<file path="src/rtl/mem_port_arbiter_pkg.sv">
// Shared definitions for the I/D memory port arbiter: FSM encodings, requester IDs
// and the default abort timeout.
package mem_port_arbiter_pkg;

    typedef enum logic [1:0] {
        ARB_IDLE = 2'd0,
        ARB_REQ  = 2'd1,
        ARB_WAIT = 2'd2
    } arb_state_e;

    typedef enum logic {
        REQ_I = 1'b0,
        REQ_D = 1'b1
    } req_id_e;

    localparam int ARB_TIMEOUT_DEF = 255;

endpackage

</file>
<file path="src/rtl/arb_rr_pick.sv">
// Two-way round-robin pick between fetch and data sides; the last-served side
// loses a tie and is updated only when the caller strobes a grant.
module arb_rr_pick
    import mem_port_arbiter_pkg::*;
(
    input  logic    clk,
    input  logic    rst,
    input  logic    req_i,
    input  logic    req_d,
    input  logic    grant_stb,
    output req_id_e winner
);

    req_id_e last_q;
    req_id_e last_d;

    always_comb begin
        winner = REQ_I;
        if (req_i && req_d) begin
            winner = (last_q == REQ_I) ? REQ_D : REQ_I;
        end else if (req_d) begin
            winner = REQ_D;
        end
        last_d = grant_stb ? winner : last_q;
    end

    always_ff @(posedge clk) begin
        if (rst) begin
            last_q <= REQ_I;
        end else begin
            last_q <= last_d;
        end
    end

endmodule

</file>
<file path="src/rtl/mem_port_arbiter.sv">
// Single-outstanding arbiter sharing one memory port between fetch and data sides.
// Optional abort-on-timeout is built when ARB_TIMEOUT_EN is defined.
module mem_port_arbiter
    import mem_port_arbiter_pkg::*;
#(
    parameter int ADDR_W  = 32,
    parameter int DATA_W  = 32,
    parameter int TIMEOUT = ARB_TIMEOUT_DEF
) (
    input  logic                iCLK,
    input  logic                iRST,
    input  logic                iI_REQ,
    input  logic [ADDR_W-1:0]   iI_ADDR,
    output logic                oI_GNT,
    output logic                oI_RVALID,
    output logic [DATA_W-1:0]   oI_RDATA,
    output logic                oI_ERR,
    input  logic                iD_REQ,
    input  logic                iD_WE,
    input  logic [DATA_W/8-1:0] iD_BE,
    input  logic [ADDR_W-1:0]   iD_ADDR,
    input  logic [DATA_W-1:0]   iD_WDATA,
    output logic                oD_GNT,
    output logic                oD_RVALID,
    output logic [DATA_W-1:0]   oD_RDATA,
    output logic                oD_ERR,
    output logic                oM_REQ,
    output logic                oM_WE,
    output logic [DATA_W/8-1:0] oM_BE,
    output logic [ADDR_W-1:0]   oM_ADDR,
    output logic [DATA_W-1:0]   oM_WDATA,
    input  logic                iM_GNT,
    input  logic                iM_RVALID,
    input  logic [DATA_W-1:0]   iM_RDATA
);

    localparam int BE_W = DATA_W / 8;

    arb_state_e        state_q, state_d;
    req_id_e           owner_q, owner_d;
    req_id_e           winner;
    logic              grant_stb, done, abort, timeout_hit;
    logic              i_gnt_q, i_gnt_d, d_gnt_q, d_gnt_d;
    logic              m_req_q, m_req_d, m_we_q, m_we_d;
    logic [BE_W-1:0]   m_be_q, m_be_d;
    logic [ADDR_W-1:0] m_addr_q, m_addr_d;
    logic [DATA_W-1:0] m_wdata_q, m_wdata_d;
    logic              i_rvalid_q, i_rvalid_d, d_rvalid_q, d_rvalid_d;
    logic [DATA_W-1:0] i_rdata_q, i_rdata_d, d_rdata_q, d_rdata_d;

    arb_rr_pick u_pick (
        .clk       (iCLK),
        .rst       (iRST),
        .req_i     (iI_REQ),
        .req_d     (iD_REQ),
        .grant_stb (grant_stb),
        .winner    (winner)
    );

    always_comb begin
        state_d    = state_q;
        owner_d    = owner_q;
        grant_stb  = 1'b0;
        done       = 1'b0;
        abort      = 1'b0;
        i_gnt_d    = 1'b0;
        d_gnt_d    = 1'b0;
        m_req_d    = m_req_q;
        m_we_d     = m_we_q;
        m_be_d     = m_be_q;
        m_addr_d   = m_addr_q;
        m_wdata_d  = m_wdata_q;
        i_rvalid_d = 1'b0;
        d_rvalid_d = 1'b0;
        i_rdata_d  = i_rdata_q;
        d_rdata_d  = d_rdata_q;

        case (state_q)
            ARB_IDLE: begin
                if (iI_REQ || iD_REQ) begin
                    grant_stb = 1'b1;
                    owner_d   = winner;
                    state_d   = ARB_REQ;
                    m_req_d   = 1'b1;
                    if (winner == REQ_D) begin
                        d_gnt_d   = 1'b1;
                        m_we_d    = iD_WE;
                        m_be_d    = iD_BE;
                        m_addr_d  = iD_ADDR;
                        m_wdata_d = iD_WDATA;
                    end else begin
                        i_gnt_d   = 1'b1;
                        m_we_d    = 1'b0;
                        m_be_d    = '0;
                        m_addr_d  = iI_ADDR;
                        m_wdata_d = '0;
                    end
                end
            end
            ARB_REQ: begin
                if (timeout_hit) begin
                    abort = 1'b1;
                end else if (iM_GNT) begin
                    state_d = ARB_WAIT;
                    m_req_d = 1'b0;
                end
            end
            ARB_WAIT: begin
                // A real response arriving on the last allowed cycle beats the abort.
                if (iM_RVALID) begin
                    done = 1'b1;
                end else if (timeout_hit) begin
                    abort = 1'b1;
                end
            end
            default: state_d = ARB_IDLE;
        endcase

        if (done || abort) begin
            state_d = ARB_IDLE;
            m_req_d = 1'b0;
            if (owner_q == REQ_D) begin
                d_rvalid_d = 1'b1;
                d_rdata_d  = (abort || m_we_q) ? '0 : iM_RDATA;
            end else begin
                i_rvalid_d = 1'b1;
                i_rdata_d  = abort ? '0 : iM_RDATA;
            end
        end
    end

    always_ff @(posedge iCLK) begin
        if (iRST) begin
            state_q    <= ARB_IDLE;
            owner_q    <= REQ_I;
            i_gnt_q    <= 1'b0;
            d_gnt_q    <= 1'b0;
            m_req_q    <= 1'b0;
            m_we_q     <= 1'b0;
            m_be_q     <= '0;
            m_addr_q   <= '0;
            m_wdata_q  <= '0;
            i_rvalid_q <= 1'b0;
            d_rvalid_q <= 1'b0;
            i_rdata_q  <= '0;
            d_rdata_q  <= '0;
        end else begin
            state_q    <= state_d;
            owner_q    <= owner_d;
            i_gnt_q    <= i_gnt_d;
            d_gnt_q    <= d_gnt_d;
            m_req_q    <= m_req_d;
            m_we_q     <= m_we_d;
            m_be_q     <= m_be_d;
            m_addr_q   <= m_addr_d;
            m_wdata_q  <= m_wdata_d;
            i_rvalid_q <= i_rvalid_d;
            d_rvalid_q <= d_rvalid_d;
            i_rdata_q  <= i_rdata_d;
            d_rdata_q  <= d_rdata_d;
        end
    end

`ifdef ARB_TIMEOUT_EN
    localparam logic [15:0] TO_LAST = 16'(TIMEOUT - 1);

    logic [15:0] cnt_q, cnt_d;
    logic        i_err_q, i_err_d, d_err_q, d_err_d;

    // Held at zero while idle so it starts from zero on every entry to REQ.
    always_comb begin
        cnt_d   = (state_q == ARB_IDLE) ? 16'd0 : cnt_q + 16'd1;
        i_err_d = abort && (owner_q == REQ_I);
        d_err_d = abort && (owner_q == REQ_D);
    end

    assign timeout_hit = (state_q != ARB_IDLE) && (cnt_q == TO_LAST);

    always_ff @(posedge iCLK) begin
        if (iRST) begin
            cnt_q   <= '0;
            i_err_q <= 1'b0;
            d_err_q <= 1'b0;
        end else begin
            cnt_q   <= cnt_d;
            i_err_q <= i_err_d;
            d_err_q <= d_err_d;
        end
    end

    assign oI_ERR = i_err_q;
    assign oD_ERR = d_err_q;
`else
    assign timeout_hit = 1'b0;
    assign oI_ERR      = 1'b0;
    assign oD_ERR      = 1'b0;
`endif

    assign oI_GNT    = i_gnt_q;
    assign oI_RVALID = i_rvalid_q;
    assign oI_RDATA  = i_rdata_q;
    assign oD_GNT    = d_gnt_q;
    assign oD_RVALID = d_rvalid_q;
    assign oD_RDATA  = d_rdata_q;
    assign oM_REQ    = m_req_q;
    assign oM_WE     = m_we_q;
    assign oM_BE     = m_be_q;
    assign oM_ADDR   = m_addr_q;
    assign oM_WDATA  = m_wdata_q;

endmodule
</file>
<file path="config.mk">
export PLATFORM = asap7
export DESIGN_NAME = mem_port_arbiter
export DESIGN_NICKNAME = d
export VERILOG_FILES = /design/src/rtl/mem_port_arbiter_pkg.sv /design/src/rtl/arb_rr_pick.sv /design/src/rtl/mem_port_arbiter.sv
export SDC_FILE = /design/constraint.sdc
export NUM_CORES = 1
export LEC_CHECK = 0
export BUFFER_PORTS_ARGS = -buffer_cell BUFx2_ASAP7_75t_R
export CAP_MARGIN = 20
export CORE_MARGIN = 1.5
export CORE_UTILIZATION = 30
export CORNER = BC
export CTS_CLUSTER_SIZE = 25
export DETAILED_ROUTE_END_ITERATION = 7
export PLACE_DENSITY = 0.53
export RECOVER_POWER = 100
export SLEW_MARGIN = 20
export SYNTH_ARGS = -nofsm -noshare
export SYNTH_HDL_FRONTEND = slang
export SYNTH_SLANG_ARGS = --single-unit
</file>
<file path="constraint.sdc">
# times in ps, capacitances in fF
create_clock -name iCLK -period 425 [get_ports iCLK]
set_input_delay 85 -clock iCLK [delete_from_list [all_inputs] [get_ports iCLK]]
set_output_delay 85 -clock iCLK [all_outputs]
set_load 0.5 [all_outputs]
</file>
==> impl_metrics.csv, run 1 <==
group,metric,value,unit
detailed_routing,dr.pass1.iters,4,
power,ir_drop,2880,uV
floorplanning,dieWidth,19.9,um
layout,fill_cells,1519,
global_routing,grt_max_degree,74,
floorplanning,core_area,283,um^2
yosys,yosys.area.top_type,"DFFHQNx1",
cts,cts_buffer_depth,2,
detailed_routing,wl_per_cell,2.23,um
layout,utilization,0.397,
detailed_routing,m4WireLength,376,um
cts,cts_setup_buffers,0,
yosys,synth_compound_area_frac,0.251,
yosys,synth_fa_ha_area_frac,0,
floorplanning,pin_count,279,
critical_path,crit_cells,5,
detailed_routing,wirelength,2390,um
place,pre_cts_ws,140,ps
detailed_routing,initialDrtViolationCount,167,
global_routing,track_usage,0.0719,
sta,worstMarginPinSlew,250,ps
sta,post-route-min-period,302,ps
detailed_routing,remaining_drc_errors,0,
worst_hold_path,whs_path_depth,2,
yosys,postSynthCellCount,687,
yosys,synth_top_cells_by_area,"DFFHQNx1, OA21x2, INVx1",
yosys,synth_top_cell_area_share,0.478,
cts,root_buffer,"BUFx4",
detailed_routing,wl_m2,927,um
sta,grt_setup_unrepaired,"no",
critical_path,startpoint_type,"flip-flop",
run,cap_violations,0,
cts,cts_buffers,17,
cts,cts.clk_slew.worst_paths,15,ps
power,power.total,1.33,mW
power,power_density,11900,nW/um^2
cts,htreeDepth,4,
floorplanning,start_util,0.304,
yosys,yosys_warnings,1,
critical_path,crit_arrival,354,ps
sta,worst_slack,123,ps
layout,fin_nets,1076,
detailed_routing,dr_wl_m3,915,um
floorplanning,dieArea,398,um^2
yosys,synthSimpleGateAreaFrac,0.145,
place,portBuffers,276,
layout,syn_to_final_growth,30.5,%
critical_path,cpLargestDelayFamily,"simple AND/OR/NAND/NOR gates",
critical_path,cp.buffers_inverters,2,
power,p_leak,69.6,nW
yosys,synth_xor_area_frac,0,
cts,cts_hold_buf,0,
sta,setup_violations,0,
critical_path,cpPeakStageDelay,105,ps
cts,cts_resized,0,
yosys,avgSynthCellArea,0.125,um^2
yosys,yosysSeqAreaShare,0.478,
sta,fin_setup_tns,0,ps
sta,fmax,3.32,GHz
critical_path,r2r_cells,5,
yosys,synth_area,86.1,um^2
floorplanning,die_h,19.9,um
yosys,synth_comb_area_leader,"compound AO/OA/AOI/OAI gates",
cts,cts_sinks,141,
global_routing,grt_pass1_vias,6436,
layout,num_antenna_cells,0,
cts,clk_latency,62,ps
critical_path,cp-end-kind,"flip-flop",
detailed_routing,vias,6761,
detailed_routing,detail-route-antenna-nets,0,
layout,drive_above_1_share,0.520,
sta,hold_violations,0,
worst_hold_path,worstHoldPathType,"in2reg",
status,outcome,"finished clean",
sta,slew_violations,0,
sta,fin_crit_sh,0.710,
place,place_congestion,0.559,
detailed_routing,viasPerCell,6.30,
sta,skew,3.67,ps
critical_path,critPathKind,"reg2reg",
critical_path,path_cells,"INVx1, OR4x1, BUFx2, NAND2x1, OA211x2",
critical_path,cp_slowest_cell,"OR4x1",
global_routing,overflow,0,
floorplanning,rows,62,
yosys,synth_cell_types,23,
place,dp.final_hpwl,1740,um
yosys,ys_ff_latch,141,
cts,cts_tree,"built",
sta,relSlewSlack,0.218,
critical_path,path_max_fanout,38,
critical_path,worst_ep_required_time,478,ps
global_routing,grt_pass1_wl,3540,um
==> cell usage after synthesis, drive strengths merged <==
master,number
AND3,34
DFFHQN,141
AO32,37
AO21,34
OAI21,2
OA211,32
BUF,53
INV,145
TIELO,1
OR3,2
OR4,1
AND2,36
NOR2,36
AND4,1
OA21,99
AOI21,1
NAND2,32
==> final timing paths <==
kind	end	slack [ps]	start
worst max-delay path	oI_RDATA[0]	123	u_pick.last_q
worst min-delay path	oM_WDATA[6]	33	iD_WDATA[6]
worst max register to register	oI_RDATA[0]	123	u_pick.last_q
worst min register to register	oM_WDATA[24]	46	oM_WDATA[24]
==> power breakdown <==
part	total, mW	internal, mW	switching (mW)
Clock	0.542	0.284	0.258
Combinational	0.227	0.127	0.0999
Sequential	0.564	0.551	0.0126
==> state kept, by name (all words and copies together), names as in the netlist <==
signal,count
oD_RDATA,32
oI_RDATA,32
oM_ADDR,32
oM_WDATA,32
oM_BE,4
state_q,2
oD_GNT,1
oD_RVALID,1
oI_GNT,1
oI_RVALID,1
oM_REQ,1
oM_WE,1
u_pick.last_q,1
==> layer usage <==
layer | track usage | part of all wire | vias to the layer above
M1 | - | - | 2722
M2 | 0.149 | 0.39 | 3427
M3 | 0.119 | 0.38 | 464
M4 | 0.0615 | 0.16 | 148
M5 | 0.0305 | 0.071 | 0
M6 | 0 | 0 | 0
M7 | 0 | 0 | -
==> placed cells by master (no fill, tap or decap), drive strengths merged, types with 5 or more instances in the layout <==
cell type,Yosys,routed
AND3,34,34
DFFHQN,141,141
OA211,32,32
AO21,34,34
AND2,36,36
OA21,99,99
NOR2,36,36
CKINVDC,0,5
AO32,37,37
BUF,53,301
INV,145,154
NAND2,32,32
==> logic make-up after synthesis <==
family | Yosys count
compound gates | 205
buf+inv | 198
simple gates | 142
flops | 141
other cells | 1
==> layout make-up <==
| type | count | area, um^2 | area share |
|---|---|---|---|
| clock buffer | 18 | 3.81 | 0.0339 |
| clock inverter | 14 | 2.64 | 0.0235 |
| inverter | 145 | 6.37 | 0.0567 |
| multi-input combinational | 347 | 34.1 | 0.303 |
| sequential | 141 | 41.1 | 0.366 |
| tap | 124 | 3.62 | 0.0322 |
| tie | 2 | 0.0875 | 0.000778 |
| timing repair buffer | 283 | 20.7 | 0.184 |
==> stage by stage <==
step	hold WS [ps]	instance area [um^2]	std cells
2_1_floorplan	45.1	86.1	688
3_3_place_gp	45.5	106	1042
3_5_place_dp	45.7	106	1042
4_1_cts	30.9	113	1074
5_1_grt	29.3	112	1074
6_report	32.7	112	1074
Note: power is estimated with default switching activity, not from simulation.
==> inputs of run 2 (changes only) <==
- clock period: 425 -> 291 ps (I/O delays scaled with it)
==> run 2 against run 1 <==
Setup slack worse by 63 ps. Register-to-register slack worse by 63 ps. Sequential cell count unchanged. Fmax up 31%. Critical path type unchanged.
==> impl_metrics.csv, run 2 (synthesis results as in run 1) <==
group,metric,value,unit
floorplanning,rows,62,
power,p_leak,70.8,nW
sta,grt_setup_unrepaired,"no",
sta,slew_violations,0,
critical_path,cp_slowest_cell,"OR4x1",
critical_path,worst_ep_required_time,344,ps
detailed_routing,dr.pass1.iters,3,
cts,root_buffer,"BUFx4",
cts,cts_buffer_depth,2,
global_routing,grt_pass1_wl,3470,um
place,dp.final_hpwl,1670,um
layout,fill_cells,1483,
sta,hold_violations,0,
global_routing,grt_max_degree,136,
critical_path,critPathKind,"reg2reg",
run,cap_violations,0,
worst_hold_path,hold_end,"oM_WDATA[11]",
layout,drive_above_1_share,0.521,
place,place_inst,1043,
detailed_routing,vias,6756,
power,netSwitchingFraction,0.258,
floorplanning,dieArea,398,um^2
cts,cts_resized,0,
place,pre_cts_ws,65.9,ps
detailed_routing,viasPerCell,6.28,
critical_path,r2r_cells,5,
cts,cts_hold_buf,0,
power,p_clk_frac,0.432,
detailed_routing,initialDrtViolationCount,170,
cts,cts.clk_slew.worst_paths,16,ps
sta,worst_slack,60.8,ps
layout,final_cells,1076,
global_routing,grt_pass1_vias,6357,
power,switchingPower,525,uW
layout,utilization,0.402,
critical_path,r2r_start,"state_q[0]",
critical_path,path_max_fanout,19,
status,outcome,"finished clean",
power,seq_power_share,0.405,
floorplanning,pin_count,279,
floorplanning,start_util,0.304,
sta,setup_violations,0,
cts,cts_tree,"built",
cts,cts_buffers,17,
worst_hold_path,whs_path_depth,2,
sta,skew,4.42,ps
critical_path,startpoint_type,"flip-flop",
detailed_routing,remaining_drc_errors,0,
sta,worstMarginPinSlew,200,ps
layout,final_common_cell,"BUFx2",
layout,num_antenna_cells,0,
layout,fin_nets,1078,
cts,cts_setup_buffers,0,
cts,clk_latency,62,ps
floorplanning,dieWidth,19.9,um
power,pwr-share-comb,0.163,
sta,fin_crit_sh,0.791,
critical_path,path_cells,"INVx1, OR4x1, BUFx2, NAND2x1, OA211x2",
place,placed_area,106,um^2
sta,post-route-min-period,230,ps
floorplanning,die_h,19.9,um
critical_path,cpPeakStageDelay,66,ps
worst_hold_path,worstHoldPathType,"in2reg",
sta,fin_setup_tns,0,ps
critical_path,rrSetupSlack,61,ps
power,power_density,17900,nW/um^2
worst_hold_path,min_from,"iD_WDATA[11]",
cts,htreeDepth,4,
critical_path,crit_arrival,284,ps
critical_path,reg2reg_to,"oI_RDATA[24]",
sta,relSlewSlack,0.375,
layout,syn_to_final_growth,32.0,%
layout,final_cell_mix,"BUFx2, INVx1, DFFHQNx1",
global_routing,track_usage,0.0703,
power,ir_drop,5520,uV
sta,fmax,4.34,GHz
place,place_congestion,0.546,
cts,cts_sinks,141,
global_routing,overflow,0,
detailed_routing,wl_per_cell,2.19,um
place,portBuffers,276,
detailed_routing,wirelength,2360,um
critical_path,cp-end-kind,"flip-flop",
detailed_routing,detail-route-antenna-nets,0,
floorplanning,core_area,283,um^2
layout,design_area,114,um^2
power,p_int,1.51,mW
[run 2: changes by cell type in the layout (fill, tap and decap cells not counted)]
cell and delta:
INVx8 -3, CKINVDCx8 -1, BUFx6f +3, BUFx2 +1, INVx3 -2, INVx6 -2
INVx5 +3, BUFx12 +1, CKINVDCx5p33 +2, BUFx24 +2, BUFx3 -2
[run 2: worst max-delay path: cells and delay by family (launching register included)]
kind                   cells  cell delay [ps]
and+or+nand+nor            2               81
buffers and inverters      2               63
DFF                        1               46
AOI/OAI and AO/OA          1               21
[run 2: cell type report]
type / instances / area, um^2 / area share
clock buffer: 21 / 4.91 / 0.0432
clock inverter: 11 / 2.45 / 0.0216
inverter: 145 / 6.37 / 0.0561
multi-input combinational: 347 / 34.1 / 0.300
sequential: 141 / 41.1 / 0.362
tap: 124 / 3.62 / 0.0318
tie: 2 / 0.0875 / 0.000770
timing repair buffer: 285 / 21.0 / 0.185
[run 2: power groups by stage]
stage	Combinational, mW	Clock, mW	Sequential (mW)
final	0.331	0.877	0.823
after global routing	0.351	0.915	0.825
after CTS	0.331	0.891	0.824
after detailed placement	0.330	0	0.847
after global placement	0.330	0	0.848
after floorplan	0.219	0	0.846
[run 2: routing by layer]
metal  track usage  wire (um)
M2           0.144        892
M7               0          0
M3           0.116        914
M6               0          0
M4          0.0622        384
M5          0.0297        168
[run 2: worst max-delay path by stage]
stage,from,endpoint
3_5_place_dp,iM_RVALID,oI_RDATA[21]
6_report,state_q[0],oI_RDATA[24]
3_3_place_gp,iM_RVALID,oI_RDATA[19]
2_1_floorplan,iI_REQ,oM_WDATA[13]
5_1_grt,state_q[0],oI_RDATA[29]
4_1_cts,u_pick.last_q,oI_RDATA[21]
[run 2: per-stage QoR]
| step | hold WS, ps | power, mW |
|---|---|---|
| 4_1_cts | 4.09 | 2.05 |
| 3_5_place_dp | 45.8 | 1.18 |
| 6_report | 6.74 | 2.03 |
| 5_1_grt | 1.15 | 2.09 |
| 2_1_floorplan | 45.1 | 1.07 |
| 3_3_place_gp | 45.5 | 1.18 |
==> inputs of run 3 (changes only) <==
- clock period: 291 -> 225 ps (I/O delays scaled with it)
==> run 3 against run 2 <==
Clock power increased by 27%. Core utilization increased by 1.9 points. Sequential cell count is the same. Global-route usage rose by 0.15 points. Hold slack lost 3.4 ps. Fmax up 17%.
==> impl_metrics.csv, run 3 (synthesis results as in run 1) <==
group,metric,value,unit
layout,final_common_cell,"BUFx2",
cts,cts_buffer_depth,2,
power,ir_drop,5400,uV
floorplanning,pin_count,279,
critical_path,crit_arrival,248,ps
layout,drive_above_1_share,0.556,
floorplanning,die_h,19.9,um
cts,cts_hold_buf,38,
floorplanning,dieArea,398,um^2
critical_path,startpoint_type,"flip-flop",
layout,num_antenna_cells,0,
detailed_routing,vias,7041,
floorplanning,core_area,283,um^2
layout,syn_to_final_growth,38.2,%
critical_path,path_cells,"INVx1, AND4x1, BUFx3, AND3x1, OA21x2",
sta,worst_slack,29.0,ps
place,placed_area,107,um^2
critical_path,worst_ep_required_time,277,ps
layout,design_area,119,um^2
detailed_routing,detail-route-antenna-nets,0,
critical_path,cpPeakStageDelay,46,ps
floorplanning,dieWidth,19.9,um
critical_path,cp_slowest_cell,"DFFHQNx1",
global_routing,grt_pass1_wl,3560,um
detailed_routing,wl_per_cell,2.10,um
cts,cts_sinks,141,
cts,cts_setup_buffers,0,
sta,setup_violations,0,
detailed_routing,viasPerCell,6.14,
layout,multi_input_area,34.1,um^2
detailed_routing,remaining_drc_errors,0,
cts,cts_tree,"built",
power,p_leak,74.2,nW
power,power_density,22100,nW/um^2
sta,fmax,5.10,GHz
detailed_routing,initialDrtViolationCount,113,
sta,relSlewSlack,0.506,
critical_path,path_max_fanout,35,
detailed_routing,dr.pass1.iters,4,
cts,cts_buffers,17,
layout,fill_cells,1478,
sta,slew_violations,0,
sta,fin_setup_tns,0,ps
layout,final_cell_mix,"BUFx2, INVx1, DFFHQNx1",
sta,grt_setup_unrepaired,"no",
global_routing,overflow,0,
cts,cts_resized,0,
global_routing,grt_pass1_vias,6602,
detailed_routing,wirelength,2410,um
critical_path,cp-end-kind,"flip-flop",
sta,fin_crit_sh,0.871,
critical_path,critPathKind,"reg2reg",
worst_hold_path,worstHoldPathType,"in2reg",
layout,regArea,41.1,um^2
layout,fin_nets,1148,
sta,post-route-min-period,196,ps
floorplanning,start_util,0.304,
cts,root_buffer,"BUFx4",
cts,clk_latency,64,ps
cts,htreeDepth,4,
place,pre_cts_ws,29.2,ps
global_routing,grt_max_degree,136,
place,portBuffers,276,
run,cap_violations,0,
status,outcome,"finished clean",
place,place_congestion,0.551,
global_routing,track_usage,0.0718,
cts,cts.clk_slew.worst_paths,15,ps
sta,worstMarginPinSlew,158,ps
sta,hold_violations,0,
sta,skew,6.79,ps
floorplanning,rows,62,
layout,utilization,0.420,
place,dp.final_hpwl,1710,um
[run 3: cell count changes in the layout (fill, tap and decap cells not counted)]
cell / previous run / this run
AND3x1: 34 / 33
AND3x2: 0 / 1
BUFx2: 281 / 347
BUFx3: 1 / 5
BUFx6f: 3 / 2
CKINVDCx5p33: 4 / 1
CKINVDCx6p67: 1 / 3
CKINVDCx8: 1 / 2
INVx5: 3 / 0
INVx6: 1 / 3
INVx8: 0 / 2
OR4x1: 1 / 0
OR4x2: 0 / 1
[run 3: cell type report]
class,instances,share of cell area
sequential,141,0.346
multi-input combinational,347,0.287
timing repair buffer,355,0.222
inverter,145,0.0536
clock buffer,20,0.0376
tap,124,0.0304
clock inverter,12,0.0229
tie,2,0.000735
[run 3: routing by layer]
| metal | vias up | global-route usage | wire length, um |
|---|---|---|---|
| M7 | - | 0 | 0 |
| M6 | 0 | 0 | 0 |
| M5 | 0 | 0.0284 | 161 |
| M4 | 147 | 0.0583 | 371 |
| M3 | 457 | 0.118 | 947 |
| M2 | 3571 | 0.154 | 932 |
| M1 | 2866 | - | - |
[run 3: stage by stage]
stage / cells / power (mW) / hold slack, ps
after global placement: 1048 / 1.53 / 45.5
after detailed placement: 1048 / 1.53 / 45.8
after global routing: 1146 / 2.70 / 0.116
after floorplan: 688 / 1.38 / 41.4
after CTS: 1118 / 2.64 / 0.220
final: 1146 / 2.63 / 3.36
[run 3: power breakdown]
group	total [mW]	switching [mW]	internal, mW
Sequential	1.06	0.0235	1.04
Clock	1.11	0.492	0.622
Combinational	0.453	0.197	0.256
Total	2.63	0.713	1.92
[run 3: final timing paths]
path         slack (ps)          start  cells past startpoint           end
max                  29  u_pick.last_q                      5  oD_RDATA[31]
min                   3   iD_WDATA[10]                      3  oM_WDATA[10]
min reg2reg          46   oM_WDATA[26]                      2  oM_WDATA[26]
max reg2reg          29  u_pick.last_q                      5  oD_RDATA[31]
[run 3: worst max-delay path, delay by kind of cell, from the launching register on]
| family | cells | cell delay (ps) |
|---|---|---|
| AOI/OAI and AO/OA | 1 | 15 |
| buffers and inverters | 2 | 58 |
| DFF | 1 | 46 |
| and+or+nand+nor | 2 | 53 |
